--- src/rtl/conv_pkg.sv ---
// Shared definitions for the conv_unit loader path: FSM state encoding and
// bit offsets of the packed layer parameter word.
package conv_pkg;

   typedef enum logic [2:0] {
      ST_IDLE = 3'd0,
      ST_PARA = 3'd1,
      ST_WEI  = 3'd2,
      ST_FTM  = 3'd3,
      ST_DONE = 3'd4
   } state_e;

   // Field layout of the layer parameter word, decoded again inside conv_unit.
   localparam int unsigned PARA_STRIDE_LSB = 0;
   localparam int unsigned PARA_STRIDE_W   = 2;
   localparam int unsigned PARA_PAD_LSB    = 2;
   localparam int unsigned PARA_PAD_W      = 2;
   localparam int unsigned PARA_WSHAPE_LSB = 4;
   localparam int unsigned PARA_WSHAPE_W   = 16;
   localparam int unsigned PARA_FSHAPE_LSB = 20;
   localparam int unsigned PARA_FSHAPE_W   = 32;

   function automatic int unsigned kcnt_width(input int unsigned n);
      return (n > 1) ? $clog2(n) : 1;
   endfunction

endpackage

--- src/rtl/stream_word_counter.sv ---
// Loadable down-counter tracking the remaining beats of one stream segment;
// is_last_o flags the final beat so the owner can reload or exit in time.
module stream_word_counter #(
   parameter int unsigned W = 20
) (
   input  logic         clk,
   input  logic         rstn,
   input  logic         load_i,
   input  logic [W-1:0] load_val_i,
   input  logic         dec_i,
   output logic         is_last_o
);

   logic [W-1:0] count_q;

   always_ff @(posedge clk or negedge rstn) begin
      if (!rstn) begin
         count_q <= '0;
      end else if (load_i) begin
         count_q <= load_val_i;
      end else if (dec_i && (count_q != '0)) begin
         count_q <= count_q - 1'b1;
      end
   end

   assign is_last_o = (count_q == W'(1));

endmodule

--- src/rtl/conv_loader.sv ---
// Streams one layer (parameter word, N_KERNEL weight kernels, feature map)
// from the DMA read stream into the conv_unit write ports.
module conv_loader
   import conv_pkg::*;
#(
   parameter int unsigned DATA_WIDTH = 64,
   parameter int unsigned B_PARA     = 64,
   parameter int unsigned B_WORDS    = 20,
   parameter int unsigned N_KERNEL   = 4
) (
   input  logic                  clk,
   input  logic                  rstn,
   input  logic                  cmd_valid,
   output logic                  cmd_ready,
   input  logic [B_PARA-1:0]     cmd_para,
   input  logic [B_WORDS-1:0]    cmd_wei_words,
   input  logic [B_WORDS-1:0]    cmd_ftm_words,
   input  logic                  s_tvalid,
   output logic                  s_tready,
   input  logic [DATA_WIDTH-1:0] s_tdata,
   input  logic                  s_tlast,
   output logic [B_PARA-1:0]     para,
   output logic                  para_we,
   output logic                  wb_clr,
   output logic                  wb_we,
   output logic                  fb_clr,
   output logic                  fb_we,
   output logic [DATA_WIDTH-1:0] di,
   input  logic                  wb_full,
   input  logic                  fb_full,
   output logic                  busy,
   output logic                  done,
   output logic                  err
);

   localparam int unsigned KW = kcnt_width(N_KERNEL);

   state_e                state_q;
   logic                  cmd_ready_q;
   logic                  busy_q;
   logic                  done_q;
   logic                  err_q;
   logic                  para_we_q;
   logic                  wb_clr_q;
   logic                  fb_clr_q;
   logic                  wb_we_q;
   logic                  fb_we_q;
   logic [B_PARA-1:0]     para_q;
   logic [DATA_WIDTH-1:0] di_q;
   logic [B_WORDS-1:0]    wei_words_q;
   logic [B_WORDS-1:0]    ftm_words_q;
   logic [KW-1:0]         kcnt_q;

   logic tready_c;
   logic wei_beat_c;
   logic ftm_beat_c;
   logic last_kernel_c;
   logic wcnt_load_c;
   logic fcnt_load_c;
   logic wcnt_last;
   logic fcnt_last;

   always_comb begin
      tready_c      = ((state_q == ST_WEI) && !wb_full) ||
                      ((state_q == ST_FTM) && !fb_full);
      wei_beat_c    = s_tvalid && tready_c && (state_q == ST_WEI);
      ftm_beat_c    = s_tvalid && tready_c && (state_q == ST_FTM);
      last_kernel_c = (kcnt_q == KW'(N_KERNEL - 1));
      // wcnt reloads between kernels; fcnt loads once, either straight from
      // PARA (no weights) or on the final beat of the last kernel.
      wcnt_load_c   = (state_q == ST_PARA) ||
                      (wei_beat_c && wcnt_last && !last_kernel_c);
      fcnt_load_c   = ((state_q == ST_PARA) && (wei_words_q == '0)) ||
                      (wei_beat_c && wcnt_last && last_kernel_c);
   end

   stream_word_counter #(.W(B_WORDS)) u_wcnt (
      .clk        (clk),
      .rstn       (rstn),
      .load_i     (wcnt_load_c),
      .load_val_i (wei_words_q),
      .dec_i      (wei_beat_c),
      .is_last_o  (wcnt_last)
   );

   stream_word_counter #(.W(B_WORDS)) u_fcnt (
      .clk        (clk),
      .rstn       (rstn),
      .load_i     (fcnt_load_c),
      .load_val_i (ftm_words_q),
      .dec_i      (ftm_beat_c),
      .is_last_o  (fcnt_last)
   );

   always_ff @(posedge clk or negedge rstn) begin
      if (!rstn) begin
         state_q     <= ST_IDLE;
         cmd_ready_q <= 1'b0;
         busy_q      <= 1'b0;
         done_q      <= 1'b0;
         err_q       <= 1'b0;
         para_we_q   <= 1'b0;
         wb_clr_q    <= 1'b0;
         fb_clr_q    <= 1'b0;
         wb_we_q     <= 1'b0;
         fb_we_q     <= 1'b0;
         para_q      <= '0;
         di_q        <= '0;
         wei_words_q <= '0;
         ftm_words_q <= '0;
         kcnt_q      <= '0;
      end else begin
         // Pulses are registered from the state they belong to, so done lands
         // the cycle after the last buffer write rather than alongside it.
         para_we_q <= (state_q == ST_PARA);
         wb_clr_q  <= (state_q == ST_PARA);
         fb_clr_q  <= (state_q == ST_PARA);
         done_q    <= (state_q == ST_DONE);
         wb_we_q   <= wei_beat_c;
         fb_we_q   <= ftm_beat_c;
         if (wei_beat_c || ftm_beat_c) begin
            di_q <= s_tdata;
         end

         case (state_q)
            ST_IDLE: begin
               cmd_ready_q <= 1'b1;
               if (cmd_ready_q && cmd_valid) begin
                  para_q      <= cmd_para;
                  wei_words_q <= cmd_wei_words;
                  ftm_words_q <= cmd_ftm_words;
                  err_q       <= 1'b0;
                  cmd_ready_q <= 1'b0;
                  busy_q      <= 1'b1;
                  state_q     <= ST_PARA;
               end
            end
            ST_PARA: begin
               kcnt_q <= '0;
               if (wei_words_q != '0) begin
                  state_q <= ST_WEI;
               end else if (ftm_words_q != '0) begin
                  state_q <= ST_FTM;
               end else begin
                  state_q <= ST_DONE;
               end
            end
            ST_WEI: begin
               if (wei_beat_c) begin
                  if (s_tlast) begin
                     err_q <= 1'b1;
                  end
                  if (wcnt_last) begin
                     if (last_kernel_c) begin
                        state_q <= (ftm_words_q != '0) ? ST_FTM : ST_DONE;
                     end else begin
                        kcnt_q <= kcnt_q + 1'b1;
                     end
                  end
               end
            end
            ST_FTM: begin
               if (ftm_beat_c) begin
                  if (fcnt_last) begin
                     if (!s_tlast) begin
                        err_q <= 1'b1;
                     end
                     state_q <= ST_DONE;
                  end else if (s_tlast) begin
                     err_q <= 1'b1;
                  end
               end
            end
            ST_DONE: begin
               state_q     <= ST_IDLE;
               busy_q      <= 1'b0;
               cmd_ready_q <= 1'b1;
            end
            default: state_q <= ST_IDLE;
         endcase
      end
   end

   assign cmd_ready = cmd_ready_q;
   assign s_tready  = tready_c;
   assign para      = para_q;
   assign para_we   = para_we_q;
   assign wb_clr    = wb_clr_q;
   assign wb_we     = wb_we_q;
   assign fb_clr    = fb_clr_q;
   assign fb_we     = fb_we_q;
   assign di        = di_q;
   assign busy      = busy_q;
   assign done      = done_q;
   assign err       = err_q;

endmodule

--- config.mk ---
export PLATFORM = ihp-sg13g2
export DESIGN_NAME = conv_loader
export DESIGN_NICKNAME = d
export VERILOG_FILES = /design/src/rtl/conv_pkg.sv /design/src/rtl/stream_word_counter.sv /design/src/rtl/conv_loader.sv
export SDC_FILE = /design/constraint.sdc
export NUM_CORES = 1
export LEC_CHECK = 0
export ABC_AREA = 1
export BUFFER_PORTS_ARGS = -buffer_cell sg13g2_buf_4
export CAP_MARGIN = 15
export CORE_MARGIN = 25
export CORE_UTILIZATION = 25
export CTS_CLUSTER_DIAMETER = 120
export DETAILED_ROUTE_END_ITERATION = 7
export MAX_ROUTING_LAYER = Metal4
export PLACE_DENSITY_LB_ADDON = 0.08
export SYNTH_ARGS = -nofsm -noshare
export SYNTH_HDL_FRONTEND = slang
export SYNTH_SLANG_ARGS = --single-unit
--- constraint.sdc ---
create_clock -name clk -period 1.4 [get_ports clk]
set_input_delay 0.35 -clock clk [delete_from_list [all_inputs] [get_ports clk]]
set_output_delay 0.35 -clock clk [all_outputs]
set_load 0.02 [all_outputs]
==> impl_metrics.csv, run 1 <==
group,metric,value,unit
run_status,status,"finished, violations left",
run_status,failed_checks,"setup timing",
floorplanning,die_w,318,um
pwr,power.density,839,mW/mm2
timing,finalHoldViolCount,0,
route,vias,8317,
clock_network,clock-sinks,220,
yosys,ys_types,29,
route,viasPerCell,5.43,
grt,grt_use_total,0.0904,
timing,skew,18.4,ps
clock_network,clock_path_buffers,3,
worst_setup_path,r2r_cells,14,
clock_network,path_clk_slew,30,ps
worst_setup_path,critPathCaptureType,"flop",
timing,max_freq,0.646,GHz
timing,rsz0062_at_grt,"yes",
yosys,syn_avg_cell_area,19.5,um2
finish,final_cells,1533,
placement,place_congestion,0.741,
finish,n_antenna_cell,0,
finish,layout-drive-gt1-share,0.373,
clock_network,tritoncts,"done",
run,drv_cap,0,
min_path,hp-start,"cmd_wei_words[17]",
clock_network,htreeDepth,2,
finish,syn_to_final_growth,52.4,%
route,routedWlPerCell,33.1,um
worst_setup_path,path_class,"reg2reg",
finish,fillerInstances,4397,
yosys,syn_area,0.0179,mm2
grt,grt_pass1_vias,9550,
timing,max-slew-margin-rel,0.900,
worst_setup_path,start_kind,"flop",
placement,dp_cells,1449,
grt,grt_pass1_wl,74100,um
yosys,yosysSeqAreaShare,0.601,
clock_network,numCtsBuffers,33,
pwr,ir_drop,13.1,mV
floorplanning,ioPinCount,313,
floorplanning,core,0.0707,mm2
yosys,synth.ff_latch_count,220,
grt,grt_start_max_net_pins,9,
route,wirelength,50800,um
timing,final.setup.tns,-4540,ps
finish,layout_common_cells,"334 x buf_4, 216 x dfrbpq_1, 205 x buf_1",
worst_setup_path,reg2reg_from,"state_q[2]",
yosys,syn_nets,1094,
timing,worst_pin_slew,252,ps
route,ant_nets,0,
timing,final.setup.worst_slack,-149,ps
timing,drv_fanout,0,
finish,final_common_cell,"buf_4",
placement,port_buffers,312,
yosys,synth_cells,919,
worst_setup_path,startpoint,"state_q[2]",
floorplanning,nWellTaps,0,
timing,setup_viol,42,
grt,antenna_found_initial,0,
floorplanning,start_util,0.254,
timing,drv_slew,0,
finish,fin_nets,1707,
worst_setup_path,crit_required,1610,ps
yosys,yosys_warnings,1,
floorplanning,die_area,0.101,mm2
finish,final_core_util,0.387,
grt,grt-ovfl-total,0,
min_path,hold_class,"in2reg",
pwr,power_leakage,2950,nW
timing,fin_crit_sh,1.11,
route,first_iter_violations,275,
timing,final.min_clock_period,1550,ps
worst_setup_path,cp_max_fo,5,
route,drc,0,
clock_network,clk-insertion-delay-late,330,ps
worst_setup_path,worstPathArrival,1760,ps
route,drt_pass1_iterations,4,
clock_network,ctsHoldBuffers,0,
clock_network,cts-root-buf,"buf_8",
min_path,hold_depth,3,
placement,dp_hpwl,41700,um
floorplanning,die_h,318,um
floorplanning,rows,70,
==> cells in the mapped netlist <==
cell type / number / area share
a21o_1: 2 / 0.0014
a21oi_1: 64 / 0.032
a21oi_2: 1 / 0.00081
a22oi_1: 2 / 0.0012
and2_1: 6 / 0.0030
buf_1: 25 / 0.010
buf_2: 8 / 0.0040
buf_4: 7 / 0.0057
buf_8: 2 / 0.0026
dfrbpq_1: 220 / 0.60
inv_1: 73 / 0.022
inv_2: 1 / 0.00040
inv_4: 1 / 0.00061
mux2_1: 138 / 0.14
nand2_1: 108 / 0.044
nand2_2: 5 / 0.0030
nand2b_1: 11 / 0.0056
nand3_1: 58 / 0.029
nand3b_1: 3 / 0.0021
nand4_1: 9 / 0.0055
nor2_1: 89 / 0.036
nor2_2: 6 / 0.0036
nor2b_1: 5 / 0.0025
nor3_1: 11 / 0.0056
nor3_2: 5 / 0.0046
nor4_1: 9 / 0.0055
o21ai_1: 39 / 0.020
or3_1: 1 / 0.00071
xnor2_1: 10 / 0.0081
==> path summary, 6_finish.rpt <==
kind                                 endpoint  slack (ps)
max                        u_fcnt.count_q[14]        -150
min                           wei_words_q[17]         200
max reg2reg                u_fcnt.count_q[14]        -150
min reg2reg                         kcnt_q[1]         290
max in group asynchronous              di[17]         640
min in group asynchronous               fb_we         370
==> report_power, final <==
group	internal [mW]	switching, mW
Sequential	11.0	0.713
Combinational	3.18	2.99
Clock	3.16	1.88
==> stage by stage <==
| step | hold WS [ps] | cell area [um2] | setup slack, ps | power (mW) |
|---|---|---|---|---|
| final | 202 | 27300 | -149 | 23.0 |
| after global routing | 166 | 27300 | -291 | 24.1 |
| after CTS | 173 | 26700 | -119 | 23.0 |
| after detailed placement | 275 | 24500 | -211 | 17.6 |
| after global placement | 273 | 24500 | -224 | 17.7 |
| after floorplan | 262 | 18200 | -73.0 | 14.5 |
==> cell type report <==
| cell class | count | area, um2 | share of cell area |
|---|---|---|---|
| multi-input cells | 582 | 6750 | 0.247 |
| inverters | 75 | 426 | 0.0156 |
| clock buffers | 33 | 1390 | 0.0508 |
| flip-flops and latches | 220 | 10800 | 0.394 |
| repair buffers | 620 | 7980 | 0.292 |
| clock inverters | 3 | 18.1 | 0.000663 |
==> layer usage <==
metal	track usage	vias up	wire length, um
Metal5	-	-	0
Metal4	0	0	401
Metal3	0.115	69	24600
Metal2	0.150	3745	25700
Metal1	-	4503	-
==> repair_timing <==
action | 4_1_cts | 5_1_grt
pin swaps | 25 | 23
resized for setup | 79 | 93
cloned | 0 | 0
setup buffers | 72 | 16
endpoints found under the setup margin | 106 | 174
==> state kept, by name, indices dropped and copies added, names as in the netlist, 2 cells and up <==
name and count:
di 64, para 64, wei_words_q 20, u_fcnt.count_q 20, ftm_words_q 20, u_wcnt.count_q 20
state_q 3, kcnt_q 2
==> kinds of logic after synthesis <==
family,after synthesis,share of synthesized area
buffers and inverters,117,0.0456
AND/OR/NAND/NOR,326,0.151
AO/OA/AOI/OAI,108,0.0555
flip-flops,220,0.601
XOR/XNOR,10,0.00809
multiplexers,138,0.140
==> critical path, stage by stage (launching register included) <==
cell and delay, ps:
dfrbpq_2 190, buf_2 80, nor2_2 70, nand2_2 100, o21ai_1 160, nand2_2 100
buf_8 100, nor2_2 110, nor2b_2 170, nand2_2 70, nand2_2 80, nand2_2 50
o21ai_1 40, nand2_1 70, nand2_1 30
No activity file was read; power rests on OpenSTA's default activity.
==> run 2: changes to the inputs <==
--- a/config.mk
+++ b/config.mk
@@ -14,6 +14,7 @@
 export DETAILED_ROUTE_END_ITERATION = 7
 export MAX_ROUTING_LAYER = Metal4
 export PLACE_DENSITY_LB_ADDON = 0.08
+export SKIP_CTS_REPAIR_TIMING = 1
 export SYNTH_ARGS = -nofsm -noshare
 export SYNTH_HDL_FRONTEND = slang
 export SYNTH_SLANG_ARGS = --single-unit
==> run 2 against run 1 <==
Effect of this change:
- the flow still finishes with violations (setup timing)
- clock skew increased by 0.97 ps
- clock power is essentially flat
- die area is the same
- register-to-register slack better by 40 ps
- design area rose by 0.58%
- sequential share of layout area is 0.22 points lower
- utilization is 0.22 points higher
- non-clock buffer count fell by 7
- combinational power is 1% lower
- critical path depth shrank 2
- largest power group unchanged
==> impl_metrics.csv, run 2 (same netlist as run 1, synthesis figures left out) <==
group,metric,value,unit
timing,drv_fanout,0,
min_path,hold_end,"wei_words_q[16]",
finish,fillerInstances,4373,
clock_network,numCtsBuffers,33,
floorplanning,start_util,0.254,
route,drt_pass1_iterations,4,
pwr,switching_share,0.241,
clock_network,htreeDepth,2,
pwr,clkPwrFrac,0.221,
placement,place_congestion,0.741,
worst_setup_path,worstPathArrival,1720,ps
finish,layout-drive-gt1-share,0.369,
clock_network,cts-root-buf,"buf_8",
clock_network,clock-sinks,220,
timing,skew,19.4,ps
timing,finalHoldViolCount,0,
placement,dp_hpwl,41700,um
timing,max_freq,0.664,GHz
timing,whs,202,ps
clock_network,path_clk_slew,30,ps
pwr,report.power.total,22.9,mW
timing,final.min_clock_period,1510,ps
pwr,cellInternalPower,17.4,mW
worst_setup_path,reg2reg_from,"u_wcnt.count_q[0]",
worst_setup_path,cp_max_fo,8,
route,ant_nets,0,
grt,grt_pass1_wl,72700,um
worst_setup_path,cp_slowest_stage_delay,190,ps
worst_setup_path,start_kind,"flop",
timing,rsz0062_at_grt,"yes",
route,wirelength,50700,um
route,vias,8305,
finish,syn_to_final_growth,53.3,%
timing,drv_slew,0,
run_status,status,"finished, violations left",
finish,final_common_cell,"buf_4",
clock_network,clock_path_buffers,3,
timing,setup_viol,102,
finish,multi_input_area,0.00664,mm2
grt,grt-ovfl-total,0,
finish,n_antenna_cell,0,
grt,grt_start_max_net_pins,9,
finish,layout_common_cells,"331 x buf_4, 215 x dfrbpq_1, 186 x buf_1",
timing,fin_crit_sh,1.08,
worst_setup_path,path_class,"reg2reg",
min_path,hold_class,"in2reg",
floorplanning,ioPinCount,313,
pwr,pwr-share-seq,0.513,
worst_setup_path,cp_common_cell,"nand3_1",
finish,register_area,0.0108,mm2
clock_network,clk-insertion-delay-late,330,ps
run,drv_cap,0,
min_path,hp-start,"cmd_wei_words[16]",
worst_setup_path,rrSetupSlack,-110,ps
grt,grt_pass1_vias,9377,
grt,grt_use_total,0.0887,
worst_setup_path,crit_required,1610,ps
min_path,hold_depth,3,
worst_setup_path,critPathCaptureType,"flop",
floorplanning,rows,70,
route,drc,0,
floorplanning,nWellTaps,0,
pwr,power_leakage,2950,nW
floorplanning,die_h,318,um
pwr,combPwrFrac,0.266,
timing,max-slew-margin-rel,0.899,
placement,port_buffers,312,
floorplanning,die_area,0.101,mm2
timing,final.setup.worst_slack,-105,ps
worst_setup_path,r2r_cells,12,
worst_setup_path,cp_cell_sequence,"buf_8, nor2_2, nand4_1, nor3_2, nand3_1, nor3_2, nand3_1, nand2_2, buf_4, buf_1, nand3_1, nand2_1",
worst_setup_path,reg2reg_to,"u_wcnt.count_q[0]",
grt,antenna_found_initial,0,
route,routedWlPerCell,33.2,um
finish,fin_nets,1700,
clock_network,tritoncts,"done",
pwr,power.density,832,mW/mm2
worst_setup_path,critPathSlowestCell,"dfrbpq_2",
route,viasPerCell,5.44,
floorplanning,core,0.0707,mm2
timing,worst_pin_slew,252,ps
pwr,p_sw,5.52,mW
pwr,ir_drop,12.2,mV
run_status,failed_checks,"setup timing",
floorplanning,die_w,318,um
route,first_iter_violations,275,
## run 2: critical path: cells and delay by family, from the launching register on
family / cells / cell delay [ps]
buffers and inverters: 3 / 300
flip-flops: 1 / 190
AND/OR/NAND/NOR: 9 / 900
## run 2: power by group through the flow
stage	sequential [mW]	clock, mW	combinational (mW)
2_1_floorplan	12.2	0	2.22
3_3_place_gp	11.8	0	5.86
3_5_place_dp	11.8	0	5.85
4_1_cts	11.8	5.15	5.84
5_1_grt	11.9	5.39	6.68
6_report	11.7	5.05	6.08
## run 2: per-layer routing
metal	track usage	wire, um
Metal4	0	283
Metal5	-	0
Metal3	0.115	24600
Metal2	0.145	25800
## run 2: worst max path at each step
stage,startpoint,to,slack [ps]
floorplan,u_fcnt.count_q[0],u_fcnt.count_q[12],-70
global route,state_q[2],u_wcnt.count_q[0],-260
detailed placement,state_q[2],di[7],-210
global placement,state_q[2],u_fcnt.count_q[7],-220
CTS,state_q[2],di[23],-230
finish,u_wcnt.count_q[0],u_wcnt.count_q[0],-110
## run 2: cell type report
class                   instances  share of cell area
repair buffers                613               0.299
inverters                      75              0.0165
multi-input cells             582               0.241
flip-flops and latches        220               0.392
clock inverters                 3            0.000660
clock buffers                  33              0.0505
## run 2: stage by stage
stage	setup TNS, ps	cell area (um2)	std cells	utilization	setup WS, ps
after detailed placement	-13630	24500	1449	0.346	-211
after floorplan	-1610	18200	919	-	-73.0
after CTS	-15930	25900	1485	0.366	-235
after global routing	-20850	27500	1526	0.389	-260
final	-6840	27500	1526	0.389	-105
after global placement	-14250	24500	1449	0.346	-224
==> run 3: changes to the inputs <==
==> constraint.sdc (replaced) <==
create_clock -name clk -period 1.4 [get_ports clk]
set_input_delay 0.07 -clock clk [delete_from_list [all_inputs] [get_ports clk]]
set_output_delay 0.07 -clock clk [all_outputs]
set_load 0.02 [all_outputs]
==> run 3 against run 2 <==
Effect of this change:
- the run still ends with setup timing unresolved
- die area is the same
- register-to-register slack barely moved
- hold slack got worse by 150 ps
- largest cell class unchanged
- largest power group unchanged
==> impl_metrics.csv, run 3 (same netlist as run 1, synthesis figures left out) <==
group,metric,value,unit
floorplanning,die_w,318,um
worst_setup_path,worstPathArrival,1700,ps
finish,layout-drive-gt1-share,0.313,
worst_setup_path,start_kind,"flop",
grt,antenna_found_initial,0,
timing,fin_crit_sh,1.08,
floorplanning,die_h,318,um
worst_setup_path,rrSetupSlack,-110,ps
min_path,hp-start,"cmd_valid",
timing,setup_viol,40,
worst_setup_path,cp_max_fo,5,
placement,dpl_cell_area,0.0244,mm2
finish,layout_common_cells,"332 x buf_4, 217 x dfrbpq_1, 183 x buf_1",
placement,dp_hpwl,41700,um
timing,final.setup.worst_slack,-111,ps
floorplanning,nWellTaps,0,
placement,dp_cells,1444,
route,drc,0,
route,drt_pass1_iterations,4,
floorplanning,core,0.0707,mm2
route,ant_nets,0,
clock_network,numCtsBuffers,33,
route,wirelength,52100,um
clock_network,htreeDepth,2,
timing,finalHoldViolCount,0,
finish,fillerInstances,4285,
route,wl_metal4,221,um
min_path,hold_end,"cmd_ready",
timing,drv_fanout,0,
run_status,status,"finished, violations left",
route,wirelength_metal2,27800,um
min_path,hold_depth,4,
route,vias,8797,
grt,grt_use_total,0.0878,
floorplanning,start_util,0.254,
clock_network,path_clk_slew,30,ps
pwr,power.density,784,mW/mm2
clock_network,clock_path_buffers,3,
finish,syn_to_final_growth,63.9,%
route,viasPerCell,5.29,
timing,skew,9.33,ps
floorplanning,die_area,0.101,mm2
clock_network,clk-insertion-delay-late,310,ps
finish,final_core_util,0.416,
timing,final.min_clock_period,1510,ps
clock_network,cts-root-buf,"buf_8",
grt,grt_pass1_vias,9276,
timing,drv_slew,0,
worst_setup_path,path_class,"reg2reg",
floorplanning,ioPinCount,313,
placement,pre_cts_slack,-263,ps
finish,final_cells,1662,
grt,grt-ovfl-total,0,
pwr,ir_drop,13.4,mV
route,routedWlPerCell,31.3,um
grt,grt_pass1_wl,72400,um
clock_network,clock-sinks,220,
floorplanning,rows,70,
finish,final_common_cell,"buf_4",
run_status,failed_checks,"setup timing",
min_path,hold_class,"in2reg",
finish,fin_nets,1837,
finish,register_area,0.0108,mm2
worst_setup_path,critPathCaptureType,"flop",
worst_setup_path,reg2reg_from,"state_q[1]",
route,metal3_length,24100,um
timing,worst_pin_slew,259,ps
placement,place_congestion,0.738,
finish,final_cell_area,0.0294,mm2
timing,max-slew-margin-rel,0.897,
finish,multi_input_area,0.00660,mm2
route,first_iter_violations,318,
timing,rsz0062_at_grt,"yes",
worst_setup_path,r2r_cells,14,
pwr,power_leakage,2850,nW
timing,max_freq,0.662,GHz
run,drv_cap,0,
placement,port_buffers,312,
worst_setup_path,crit_required,1590,ps
finish,n_antenna_cell,0,
pwr,report.power.total,23.1,mW
worst_setup_path,reg2reg_to,"u_fcnt.count_q[14]",
grt,grt_start_max_net_pins,9,
clock_network,tritoncts,"done",
==> run 3: cell types whose count changed in the layout (fill, tap and decap cells not counted), moves of 3 or more <==
cell | previous run | this run
dlygate4sd3_1 | 0 | 168
buf_8 | 45 | 26
nor2_1 | 71 | 81
nor2_2 | 24 | 14
buf_16 | 45 | 39
buf_1 | 186 | 183
buf_2 | 39 | 36
==> run 3: worst max path at each step <==
| stage | start | to | cells past startpoint |
|---|---|---|---|
| finish | state_q[1] | u_fcnt.count_q[14] | 14 |
| global route | u_fcnt.count_q[0] | u_fcnt.count_q[11] | 14 |
| CTS | state_q[0] | u_fcnt.count_q[7] | 11 |
| detailed placement | state_q[0] | u_fcnt.count_q[14] | 13 |
| global placement | state_q[0] | u_fcnt.count_q[7] | 11 |
| floorplan | u_fcnt.count_q[0] | u_fcnt.count_q[12] | 14 |
==> run 3: worst max-delay path: stages (launching register included) <==
cell	delay, ps
dfrbpq_1	200
inv_2	40
nor2_2	70
nand2_2	110
o21ai_1	150
nand2_2	80
buf_8	100
nor2_2	110
nor2b_2	170
nand2_2	60
nand2_2	80
nand2_2	60
o21ai_1	50
nand2_1	80
nand2_1	40
==> run 3: stage by stage <==
| stage | hold WS [ps] | TNS [ps] |
|---|---|---|
| after detailed placement | 253 | -20300 |
| after global routing | 9.97 | -9170 |
| final | 50.1 | -2510 |
| after global placement | 254 | -19290 |
| after floorplan | 167 | -1610 |
| after CTS | -105 | -22660 |
==> run 3: cell type report <==
| class | instances | area share |
|---|---|---|
| Multi-Input combinational cell | 582 | 0.224 |
| Sequential cell | 220 | 0.367 |
| Timing Repair Buffer | 750 | 0.346 |
| Clock buffer | 34 | 0.0480 |
| Clock inverter | 1 | 0.000185 |
| Inverter | 75 | 0.0144 |
==> run 3: report_power, final <==
group          total, mW  internal (mW)  switching [mW]
registers           11.7           11.0           0.709
clock network       5.08           3.21            1.87
logic               6.25           3.29            2.95
==> run 3: layer usage <==
| layer | track usage | part of all wire |
|---|---|---|
| Metal4 | 0 | 0.0042 |
| Metal5 | - | 0 |
| Metal2 | 0.146 | 0.53 |
| Metal3 | 0.112 | 0.46 |
